==> src/rtl/multicycle_alu.sv <==
// multicycle_alu: single-cycle ALU ops plus iterative unsigned shift-add MUL and restoring DIV.
// Define MULTICYCLE_ALU_DIV_EN to build the divider; without it opcode 1011 acts as undefined.
module multicycle_alu #(
  parameter int WIDTH   = 8,
  parameter int SHAMT_W = 4
) (
  input  logic               clk,
  input  logic               reset,
  input  logic               start,
  input  logic [WIDTH-1:0]   operand1,
  input  logic [WIDTH-1:0]   operand2,
  input  logic [3:0]         alu_control,
  input  logic [SHAMT_W-1:0] shamt,
  output logic               busy,
  output logic               done,
  output logic [WIDTH-1:0]   result,
  output logic [WIDTH-1:0]   result_hi,
  output logic               zero,
  output logic               div_by_zero,
  output logic [1:0]         dbg_state
);

  // Handshake: start is sampled only while busy=0 (IDLE); done is a one-cycle
  // pulse and result/result_hi/zero/div_by_zero hold until the next done.

  localparam logic [3:0] OP_ADD = 4'b0010;
  localparam logic [3:0] OP_SUB = 4'b0110;
  localparam logic [3:0] OP_AND = 4'b0000;
  localparam logic [3:0] OP_OR  = 4'b0001;
  localparam logic [3:0] OP_XOR = 4'b1001;
  localparam logic [3:0] OP_NOR = 4'b1010;
  localparam logic [3:0] OP_SLT = 4'b0111;
  localparam logic [3:0] OP_MUL = 4'b1000;
  localparam logic [3:0] OP_SLL = 4'b1100;
  localparam logic [3:0] OP_SRL = 4'b0011;
  localparam logic [3:0] OP_SRA = 4'b1101;
`ifdef MULTICYCLE_ALU_DIV_EN
  localparam logic [3:0] OP_DIV = 4'b1011;
`endif

  localparam int CNT_W = (WIDTH > 1) ? $clog2(WIDTH) : 1;

  typedef enum logic [1:0] {
    S_IDLE = 2'd0,
    S_MUL  = 2'd1,
    S_DIV  = 2'd2,
    S_FIN  = 2'd3
  } state_t;

  state_t               state_q, state_d;
  logic [CNT_W-1:0]     cnt_q, cnt_d;
  logic [2*WIDTH-1:0]   prod_q, prod_d;
  logic [WIDTH-1:0]     mcand_q, mcand_d;
  logic                 done_q, done_d;
  logic [WIDTH-1:0]     result_q, result_d;
  logic [WIDTH-1:0]     result_hi_q, result_hi_d;
  logic                 zero_q, zero_d;
  logic                 dbz_q, dbz_d;

  logic [WIDTH-1:0]     sc_result;
  logic                 shamt_big;
  logic                 last_step;
  logic [WIDTH:0]       mul_sum;
  logic [2*WIDTH-1:0]   mul_next;

  assign shamt_big = (32'(shamt) >= 32'(WIDTH));
  assign last_step = (cnt_q == CNT_W'(WIDTH - 1));

  always_comb begin
    sc_result = '0;
    case (alu_control)
      OP_ADD:  sc_result = operand1 + operand2;
      OP_SUB:  sc_result = operand1 - operand2;
      OP_AND:  sc_result = operand1 & operand2;
      OP_OR:   sc_result = operand1 | operand2;
      OP_XOR:  sc_result = operand1 ^ operand2;
      OP_NOR:  sc_result = ~(operand1 | operand2);
      OP_SLT:  sc_result = {{(WIDTH-1){1'b0}}, (operand1 < operand2)};
      OP_SLL:  sc_result = shamt_big ? '0 : (operand1 << shamt);
      OP_SRL:  sc_result = shamt_big ? '0 : (operand1 >> shamt);
      OP_SRA:  sc_result = shamt_big ? {WIDTH{operand1[WIDTH-1]}}
                                     : WIDTH'($signed(operand1) >>> shamt);
      default: sc_result = '0;
    endcase
  end

  // prod_q holds {partial_hi, remaining multiplier bits}; one multiplier bit retires per step.
  always_comb begin
    mul_sum  = {1'b0, prod_q[2*WIDTH-1:WIDTH]} + (prod_q[0] ? {1'b0, mcand_q} : '0);
    mul_next = {mul_sum, prod_q[WIDTH-1:1]};
  end

`ifdef MULTICYCLE_ALU_DIV_EN
  // Divide reuses prod_q as {remainder, dividend/quotient} and mcand_q as the divisor.
  logic [WIDTH:0]     div_shift;
  logic [WIDTH:0]     div_diff;
  logic               div_ge;
  logic [WIDTH-1:0]   rem_next;
  logic [WIDTH-1:0]   quot_next;

  always_comb begin
    div_shift = {prod_q[2*WIDTH-1:WIDTH], prod_q[WIDTH-1]};
    div_diff  = div_shift - {1'b0, mcand_q};
    div_ge    = (div_shift >= {1'b0, mcand_q});
    rem_next  = div_ge ? div_diff[WIDTH-1:0] : div_shift[WIDTH-1:0];
    quot_next = {prod_q[WIDTH-2:0], div_ge};
  end
`endif

  always_comb begin
    state_d     = state_q;
    cnt_d       = cnt_q;
    prod_d      = prod_q;
    mcand_d     = mcand_q;
    done_d      = 1'b0;
    result_d    = result_q;
    result_hi_d = result_hi_q;
    dbz_d       = dbz_q;
    zero_d      = zero_q;
    case (state_q)
      S_IDLE: begin
        if (start) begin
          cnt_d = '0;
          case (alu_control)
            OP_MUL: begin
              state_d = S_MUL;
              mcand_d = operand1;
              prod_d  = {{WIDTH{1'b0}}, operand2};
            end
`ifdef MULTICYCLE_ALU_DIV_EN
            OP_DIV: begin
              if (operand2 == '0) begin
                state_d     = S_FIN;
                done_d      = 1'b1;
                result_d    = '1;
                result_hi_d = operand1;
                dbz_d       = 1'b1;
              end else begin
                state_d = S_DIV;
                mcand_d = operand2;
                prod_d  = {{WIDTH{1'b0}}, operand1};
              end
            end
`endif
            default: begin
              state_d     = S_FIN;
              done_d      = 1'b1;
              result_d    = sc_result;
              result_hi_d = '0;
              dbz_d       = 1'b0;
            end
          endcase
        end
      end
      S_MUL: begin
        prod_d = mul_next;
        cnt_d  = cnt_q + 1'b1;
        if (last_step) begin
          state_d     = S_FIN;
          done_d      = 1'b1;
          result_d    = mul_next[WIDTH-1:0];
          result_hi_d = mul_next[2*WIDTH-1:WIDTH];
          dbz_d       = 1'b0;
        end
      end
`ifdef MULTICYCLE_ALU_DIV_EN
      S_DIV: begin
        prod_d = {rem_next, quot_next};
        cnt_d  = cnt_q + 1'b1;
        if (last_step) begin
          state_d     = S_FIN;
          done_d      = 1'b1;
          result_d    = quot_next;
          result_hi_d = rem_next;
          dbz_d       = 1'b0;
        end
      end
`endif
      S_FIN:   state_d = S_IDLE;
      default: state_d = S_IDLE;
    endcase
    if (done_d) zero_d = (result_d == '0);
  end

  always_ff @(posedge clk) begin
    if (reset) begin
      state_q     <= S_IDLE;
      cnt_q       <= '0;
      prod_q      <= '0;
      mcand_q     <= '0;
      done_q      <= 1'b0;
      result_q    <= '0;
      result_hi_q <= '0;
      zero_q      <= 1'b1;
      dbz_q       <= 1'b0;
    end else begin
      state_q     <= state_d;
      cnt_q       <= cnt_d;
      prod_q      <= prod_d;
      mcand_q     <= mcand_d;
      done_q      <= done_d;
      result_q    <= result_d;
      result_hi_q <= result_hi_d;
      zero_q      <= zero_d;
      dbz_q       <= dbz_d;
    end
  end

  assign busy        = (state_q != S_IDLE);
  assign done        = done_q;
  assign result      = result_q;
  assign result_hi   = result_hi_q;
  assign zero        = zero_q;
  assign div_by_zero = dbz_q;
  assign dbg_state   = state_q;

endmodule
==> config.mk <==
export PLATFORM = ihp-sg13g2
export DESIGN_NAME = multicycle_alu
export DESIGN_NICKNAME = d
export VERILOG_FILES = /design/src/rtl/multicycle_alu.sv
export SDC_FILE = /design/constraint.sdc
export NUM_CORES = 1
export LEC_CHECK = 0
export BUFFER_PORTS_ARGS = -buffer_cell sg13g2_buf_2
export CAP_MARGIN = 5
export CORE_MARGIN = 20
export CORE_UTILIZATION = 50
export DETAILED_ROUTE_END_ITERATION = 12
export PLACE_DENSITY = 0.78
export SYNTH_ARGS = -nofsm -noshare
export SYNTH_HDL_FRONTEND = slang
export SYNTH_SLANG_ARGS = --single-unit
==> constraint.sdc <==
create_clock -name clk -period 3.3 [get_ports clk]
set_input_delay 0.66 -clock clk [delete_from_list [all_inputs] [get_ports clk]]
set_output_delay 0.66 -clock clk [all_outputs]
set_load 0.01 [all_outputs]
==> results.cfg, run 1 <==
[synth]
synth_top_area_cell = dfrbpq_1
netlist_top_cells_area = dfrbpq_1 (28%), nor2_1 (7.4%), nand2_1 (6.5%), a21oi_1 (5.5%), mux2_1 (5.2%)
synthTopCellsByCount = nor2_1 (82), nand2_1 (73), a21oi_1 (49)
synth_seq_area_share_pct = 28.5
synth_ff_type = dfrbpq_1
postSynthCellCount = 635
synth_top_area_share_pct = 28.5
yosys_warnings = 1
synth-seq-cells = 47
netlist_area_um2 = 8090
syn_avg_cell_area_um2 = 12.7
yosysMostFrequentCell = nor2_1
synth_cell_type_count = 36

[global_route]
gr-total-overflow = 0
grt_util_all_layers_pct = 9.18
antenna_found_initial = 0
first_global_vias = 4726
grt_max_degree = 9
grt_first_pass_wirelength_um = 30600

[floorplan]
dieArea_um2 = 28000
boundaryPins = 49
tap_cells = 0
coreArea_um2 = 15300
num_rows = 32
die_y_um = 167
initial_core_util_pct = 52.8
chipWidth_um = 167

[timing]
hold_viol = 0
fin_worst_skew_ns = 0.00551
tightest_slew_ns = 0.364
fanout_violations = 0
rsz0062_at_grt = false
slew_headroom_pct = 85.5
max_freq_mhz = 432
final.period_utilization_pct = 70.2
fin_crit_ns = 2.32
setup_tns_ns = 0
setup_violations = 0
drv_slew = 0

[worst_setup_path]
r2r_setup_slack_ns = 1.40
rr_endpoint = zero
cp.required_ns = 3.40
cp-endpoint = zero
worst-r2r-cell-count = 10
startpoint_type = input port
r2r_start = dbg_state[1]
critical_path_class = in2reg
critPathMaxFanout = 8
startpoint = shamt[0]
cp-end-kind = flip-flop
worstPathArrival_ns = 2.42

[finish]
drive_gt1_share_pct = 8.08
synthToLayoutAreaGrowth_pct = 8.88
final_cells = 730
diodes = 0
nets = 758

[clocking]
cts_resized = 0
cts_buffers = 9
clock_latency_ns = 0.23
path_clk_slew_ns = 0.05
ctsHoldBuffers = 0
cts_setup_buffers = 0
root_buffer = buf_4
cts_sinks = 47
cts_tree = built
htree_levels = 3
clock_path_buffers = 2

[routing]
drt_iter0_markers = 427
post_drt_wl_per_cell_um = 25.9
via_per_inst = 6.55
wl_um = 18900
drtPass1Iterations = 5
drt.antenna.violating_nets = 0
via_count = 4779
drc_errors = 0

[placement]
gp_congestion = 0.509
port_buffers = 47
hpwl_um = 15600
placed_cells_incl_taps = 720

[power]
power_density_nw_per_um2 = 149
power_uw = 1310
vdd_drop_max_v = 0.00493
leakagePower_uw = 0.435

[flow_run]
drv_cap = 0

[worst_hold_path]
hold_path.class = reg2reg

[outcome]
outcome = completed
critical path, cell delays in order:
cell	delay (ns)
buf_2	0.11
buf_1	0.25
mux2_1	0.22
mux2_1	0.13
a22oi_1	0.10
and3_1	0.14
nand4_1	0.18
a221oi_1	0.23
nand3_1	0.12
or4_1	0.20
o21ai_1	0.09
final cells by class:
cell class              count  area [µm²]
tie cells                  48         348
clock inverters             1        5.44
repair buffers             94         767
inverters                  22         120
clock buffers               9         131
multi-input cells         509        5140
flip-flops and latches     47        2300
fillers                   899        6520
state kept, by name, indices dropped and copies added, names as in the netlist:
signal,count
zero,1
dbg_state,2
result,8
done,1
mcand_q,8
cnt_q,3
prod_q,16
result_hi,8
layout by cell type (no fill, tap or decap), types with 26 or more instances in the layout:
cell type,count
a21oi_1,49
a22oi_1,26
buf_1,47
buf_2,47
dfrbpq_1,47
nand2_1,73
nor2_1,82
nor2b_1,31
nor3_1,26
o21ai_1,44
tiehi,47
power by group:
part / switching, µW / total (µW) / internal [µW]
Combinational: 171 / 277 / 106
Clock: 120 / 222 / 101
Sequential: 15.1 / 810 / 795
Total: 306 / 1310 / 1000
layer usage:
layer / routed length (µm) / track usage (%) / vias up
Metal1: - / - / 2383
Metal2: 9040 / 23.4 / 2143
Metal3: 8430 / 14.2 / 253
Metal4: 1430 / 0.208 / 0
Metal5: 0 / 0 / -
how the worst min path moves through the flow:
stage                 start           end  slack, ns  cells after the start
6_report       result_hi[4]  result_hi[4]       0.30                      2
5_1_grt        result_hi[7]  result_hi[7]       0.32                      2
4_1_cts        result_hi[4]  result_hi[4]       0.31                      2
3_5_place_dp   result_hi[7]  result_hi[7]       0.29                      2
3_3_place_gp   result_hi[3]  result_hi[3]       0.29                      2
2_1_floorplan    mcand_q[3]    mcand_q[3]       0.28                      2
stage by stage:
stage                     worst slack (ns)  cell area [µm²]  hold WS, ns  util [%]
after floorplan                       1.30             8430        0.278         -
final                                0.983             8810        0.301      57.5
after CTS                             1.05             8810        0.306      57.5
after global placement               0.897             8670        0.286      56.6
after detailed placement             0.807             8670        0.293      56.6
after global routing                 0.869             8810        0.322      57.5
cells by family after synthesis:
group / synth area share [%]
buffers and inverters: 7.89
muxes: 7.98
xor gates and xnor gates: 3.59
AOI/OAI and AO/OA: 18.5
other: 0.179
and+or+nand+nor: 33.4
DFF: 28.5
Power figures use the tool's default switching activity.
==> run 2: changes to the inputs <==
--- a/config.mk
+++ b/config.mk
@@ -5,12 +5,13 @@
 export SDC_FILE = /design/constraint.sdc
 export NUM_CORES = 1
 export LEC_CHECK = 0
+export ABC_AREA = 1
 export BUFFER_PORTS_ARGS = -buffer_cell sg13g2_buf_2
 export CAP_MARGIN = 5
 export CORE_MARGIN = 20
 export CORE_UTILIZATION = 50
 export DETAILED_ROUTE_END_ITERATION = 12
-export PLACE_DENSITY = 0.78
+export PLACE_DENSITY = 0.82
 export SYNTH_ARGS = -nofsm -noshare
 export SYNTH_HDL_FRONTEND = slang
 export SYNTH_SLANG_ARGS = --single-unit
==> constraint.sdc (replaced) <==
create_clock -name clk -period 2.11 [get_ports clk]
set_input_delay 0.422 -clock clk [delete_from_list [all_inputs] [get_ports clk]]
set_output_delay 0.422 -clock clk [all_outputs]
set_load 0.01 [all_outputs]
==> results.cfg, run 2 <==
[outcome]
outcome = completed

[synth]
synth_top_area_share_pct = 31.6
synth-seq-cells = 47
netlist_area_um2 = 7290
postSynthCellCount = 635
yosys_warnings = 1
synth_seq_area_share_pct = 31.6
netlist_top_cells_area = dfrbpq_1 (32%), nand2_1 (14%), a21oi_1 (9.3%), nand3_1 (7.1%), o21ai_1 (7.1%)
syn_avg_cell_area_um2 = 11.5
yosysMostFrequentCell = nand2_1
synth_cell_type_count = 30
synth_ff_type = dfrbpq_1
synthTopCellsByCount = nand2_1 (145), a21oi_1 (75), inv_1 (68)
synth_top_area_cell = dfrbpq_1

[routing]
drt_iter0_markers = 283
via_count = 4293
drt.antenna.violating_nets = 0
wl_metal3_um = 6470
drtPass1Iterations = 4
post_drt_wl_per_cell_um = 20.4
wl_metal4_um = 706
via_per_inst = 5.77
wl_um = 15200
drc_errors = 0
drt-metal2-wl_um = 8020
top_layer = Metal4

[floorplan]
tap_cells = 0
chipWidth_um = 161
boundaryPins = 49
dieArea_um2 = 25800
num_rows = 31
coreArea_um2 = 14100
initial_core_util_pct = 51.6
die_y_um = 161

[finish]
final_cell_mix = nand2_1 (145), a21oi_1 (75), inv_1 (69)
layout.cells.most_common = nand2_1
synthToLayoutAreaGrowth_pct = 10.9
regMostFlops = prod_q
drive_gt1_share_pct = 14.7
final_util_pct = 57.2
largest_reg_flops = 16
nets = 772
design_area_um2 = 8080
diodes = 0

[timing]
max_freq_mhz = 529
fanout_violations = 0
fin_worst_skew_ns = 0.00429
tightest_slew_ns = 0.295
fin_crit_ns = 1.89
drv_slew = 0
hold_viol = 0
rsz0062_at_grt = false
slew_headroom_pct = 88.3
fin_hold_ws_ns = 0.293
final.setup.worst_slack_ns = 0.220
final.period_utilization_pct = 89.6
setup_violations = 0

[worst_setup_path]
worstPathArrival_ns = 2.01
rr_endpoint = result_hi[7]
critPathMaxFanout = 6
r2r_start = prod_q[0]
cp-end-kind = flip-flop
worst-r2r-cell-count = 16
cp.required_ns = 2.23
startpoint = operand1[2]
startpoint_type = input port
r2r_setup_slack_ns = 0.27
critical_path_class = in2reg

[clocking]
htree_levels = 3
cts_sinks = 47
ctsHoldBuffers = 0
clock_path_buffers = 2
clock_latency_ns = 0.23
cts_buffers = 9
cts_resized = 0
cts_tree = built
root_buffer = buf_4
cts_setup_buffers = 0
path_clk_slew_ns = 0.05

[flow_run]
drv_cap = 0

[power]
p_int_uw = 1550
pwr-share-seq_pct = 64.0
p_sw_uw = 469
power_frac_comb_pct = 18.7
power_density_nw_per_um2 = 250
leakagePower_uw = 0.402
vdd_drop_max_v = 0.00353
pwr-share-clk_pct = 17.3
p_sw_share_pct = 23.2
power_uw = 2020

[placement]
dpl_cell_area_um2 = 7950
dp_slack_ns = -0.00574
port_buffers = 47
gp_congestion = 0.516
hpwl_um = 12700

[global_route]
grt_util_all_layers_pct = 8.16
antenna_found_initial = 0
grt_first_pass_wirelength_um = 25000
gr-total-overflow = 0
grt_max_degree = 9
first_global_vias = 4086

[worst_hold_path]
hold_end = mcand_q[5]
worstHoldStart = mcand_q[5]
whs_path_depth = 2
hold_path.class = reg2reg
==> run 2: cell count changes in the layout (fill, tap and decap cells not counted), sizes merged, moves of 16 or more <==
cell	before	now
nand2	73	177
inv	23	75
nand3	25	57
a21oi	49	78
nor2b	31	7
mux2	23	0
nor3	27	5
a221oi	16	0
a22oi	26	10
buf	103	87
==> run 2: final cells by class <==
type                            count  area, µm²
Inverter                           74        417
Timing Repair Buffer               78        655
Multi-Input combinational cell    487       4220
Fill cell                         849       6040
Sequential cell                    47       2300
Clock inverter                      1       5.44
Clock buffer                        9        131
Tie cell                           48        348
==> run 2: cells by family after synthesis <==
logic type | count (synthesis) | synth area share (%)
AND/OR/NAND/NOR | 333 | 37.7
flip-flops | 47 | 31.6
AO/OA/AOI/OAI | 147 | 18.9
buffers and inverters | 99 | 10.3
XOR/XNOR | 7 | 1.39
other | 2 | 0.199
==> run 2: worst max-delay path by stage <==
stage,depth (start not counted),endpoint,slack [ns]
floorplan,26,zero,0.35
detailed placement,23,zero,-0.006
global route,19,zero,0.05
CTS,23,zero,0.24
finish,23,zero,0.22
global placement,19,zero,-0.02
==> run 2: worst max-delay path, cell delays in order <==
cell and delay (ns):
buf_2 0.10, nand2_1 0.15, nand2_2 0.11, inv_2 0.05, nand2_2 0.05, nand2_1 0.05, nand2_1 0.06, nand2_1 0.07
nand2_2 0.05, nand2_2 0.06, nand2_2 0.04, nand2_1 0.07, nand2_1 0.06, nand2_1 0.06, a21oi_1 0.08, nand2_1 0.10
nand2_1 0.07, nand2_1 0.06, nand2_1 0.05, nand3_1 0.10, nor2_2 0.07, nand2_2 0.05, nand2_2 0.03
==> run 2: power by group through the flow <==
| stage | Sequential [µW] | Clock, µW | Combinational, µW |
|---|---|---|---|
| 5_1_grt | 1300 | 397 | 426 |
| 4_1_cts | 1290 | 361 | 375 |
| 6_report | 1290 | 351 | 378 |
| 3_3_place_gp | 1310 | 0 | 363 |
| 2_1_floorplan | 1310 | 0 | 263 |
| 3_5_place_dp | 1310 | 0 | 374 |
==> run 2: layer usage <==
metal | up-vias | GRT usage, %
Metal4 | 0 | 0.141
Metal1 | 2271 | -
Metal5 | - | 0
Metal3 | 141 | 12.2
Metal2 | 1881 | 21.5
==> run 2: stage by stage <==
| step | TNS (ns) | instances |
|---|---|---|
| floorplan | 0 | 681 |
| global placement | -0.0172 | 734 |
| detailed placement | -0.00574 | 734 |
| CTS | 0 | 744 |
| global route | 0 | 744 |
| finish | 0 | 744 |
==> run 3: changes to the inputs <==
--- a/config.mk
+++ b/config.mk
@@ -8,6 +8,7 @@
 export ABC_AREA = 1
 export BUFFER_PORTS_ARGS = -buffer_cell sg13g2_buf_2
 export CAP_MARGIN = 5
+export CORE_ASPECT_RATIO = 0.8
 export CORE_MARGIN = 20
 export CORE_UTILIZATION = 50
 export DETAILED_ROUTE_END_ITERATION = 12
==> results.cfg, run 3 (synthesis results as in run 2) <==
[outcome]
outcome = completed

[worst_setup_path]
critPathMaxFanout = 6
critical_path_class = in2reg
worstPathCellList = buf_2, nor2_1, inv_1, nand2_1, inv_1, a22oi_1, nand3_1, nor3_1, nand3_1, nand2_1, nand2_1, nand2_1, nand2_1, nor2_1, nor2b_1, nand3_1, nor2_2, nand2_2, nand2_2
cp-end-kind = flip-flop
r2r_setup_slack_ns = 0.38
cp-endpoint = zero
cp.required_ns = 2.22
r2r_start = prod_q[0]
rr_endpoint = prod_q[15]
startpoint_type = input port
worstPathArrival_ns = 2.05
crit_slowest_cell = nor3_1
startpoint = operand1[4]
slowest_delay_ns = 0.18
cp_common_cell = nand2_1
worst-r2r-cell-count = 17

[worst_hold_path]
worstHoldStart = mcand_q[4]
hold_path.class = reg2reg

[finish]
design_area_um2 = 8090
largest_reg_flops = 16
diodes = 0
layout.cells.most_common = nand2_1
drive_gt1_share_pct = 14.5
regMostFlops = prod_q
synthToLayoutAreaGrowth_pct = 11.0
final_cell_mix = nand2_1 (145), a21oi_1 (75), inv_1 (69)
nFillCells = 818
nets = 771

[global_route]
grt_max_degree = 9
gr-total-overflow = 0
grt_util_all_layers_pct = 8.58
grt_first_pass_wirelength_um = 26300
antenna_found_initial = 0
first_global_vias = 4357

[timing]
rsz0062_at_grt = false
hold_viol = 0
fanout_violations = 0
fin_worst_skew_ns = 0.00419
setup_tns_ns = 0
tightest_slew_ns = 0.300
slew_headroom_pct = 88.0
max_freq_mhz = 514
setup_violations = 0
fin_crit_ns = 1.94
fin_hold_ws_ns = 0.292
drv_slew = 0
final.period_utilization_pct = 92.2

[clocking]
root_buffer = buf_4
cts_buffers = 9
cts_sinks = 47
cts_resized = 0
ctsHoldBuffers = 0
cts_setup_buffers = 0
clock_path_buffers = 2
clock_latency_ns = 0.22
htree_levels = 3
path_clk_slew_ns = 0.05
cts_tree = built

[floorplan]
tap_cells = 0
initial_core_util_pct = 53.1
chipWidth_um = 175
boundaryPins = 49
dieArea_um2 = 25900
coreArea_um2 = 13700
die_y_um = 148
num_rows = 27

[placement]
dpl_cell_area_um2 = 7950
gp_congestion = 0.519
port_buffers = 47
hpwl_um = 13400

[routing]
wl_metal3_um = 7450
wl_um = 16200
drt.antenna.violating_nets = 0
drt-metal2-wl_um = 7920
post_drt_wl_per_cell_um = 21.7
via_per_inst = 5.81
wl_metal4_um = 712
drt_iter0_markers = 368
via_count = 4320
drtPass1Iterations = 4
drc_errors = 0

[power]
power_uw = 2030
leakagePower_uw = 0.376
power_density_nw_per_um2 = 251
vdd_drop_max_v = 0.0110

[flow_run]
drv_cap = 0
==> run 3: per-stage QoR <==
step | worst slack [ns] | utilization [%] | instances
floorplan | 0.348 | - | 681
global placement | -0.0406 | 58.0 | 733
detailed placement | 0.0153 | 58.0 | 733
CTS | 0.245 | 59.0 | 743
global route | 0.00861 | 59.0 | 743
finish | 0.165 | 59.0 | 743
==> run 3: power breakdown <==
group | internal, µW | switching (µW)
sequential | 1270 | 27.0
clock | 158 | 192
combinational | 130 | 256
total | 1560 | 475
==> run 3: cell type report <==
cell class	instances	area [µm²]	area share [%]
flip-flops and latches	47	2300	28.5
inverters	74	417	5.16
tie cells	48	348	4.31
multi-input cells	487	4220	52.2
repair buffers	77	660	8.17
clock inverters	1	5.44	0.0673
clock buffers	9	131	1.62
==> run 3: layer usage <==
metal | part of all wire (%) | vias up | global-route usage (%)
Metal4 | 4.4 | 4 | 0.195
Metal1 | - | 2267 | -
Metal3 | 46 | 138 | 14.5
Metal2 | 49 | 1911 | 20.4
Metal5 | 0.43 | - | 0
==> run 3: worst min-delay path by stage <==
stage	to	slack [ns]	cells past startpoint
after floorplan	cnt_q[2]	0.26	2
after global placement	cnt_q[2]	0.28	2
after detailed placement	mcand_q[4]	0.28	2
after CTS	mcand_q[4]	0.29	2
after global routing	mcand_q[4]	0.30	2
final	mcand_q[4]	0.29	2
==> run 3: critical path, delay by kind of cell <==
kind,cells,cell delay [ns]
simple gates,15,1.28
buf+inv,3,0.25
compound gates,1,0.10
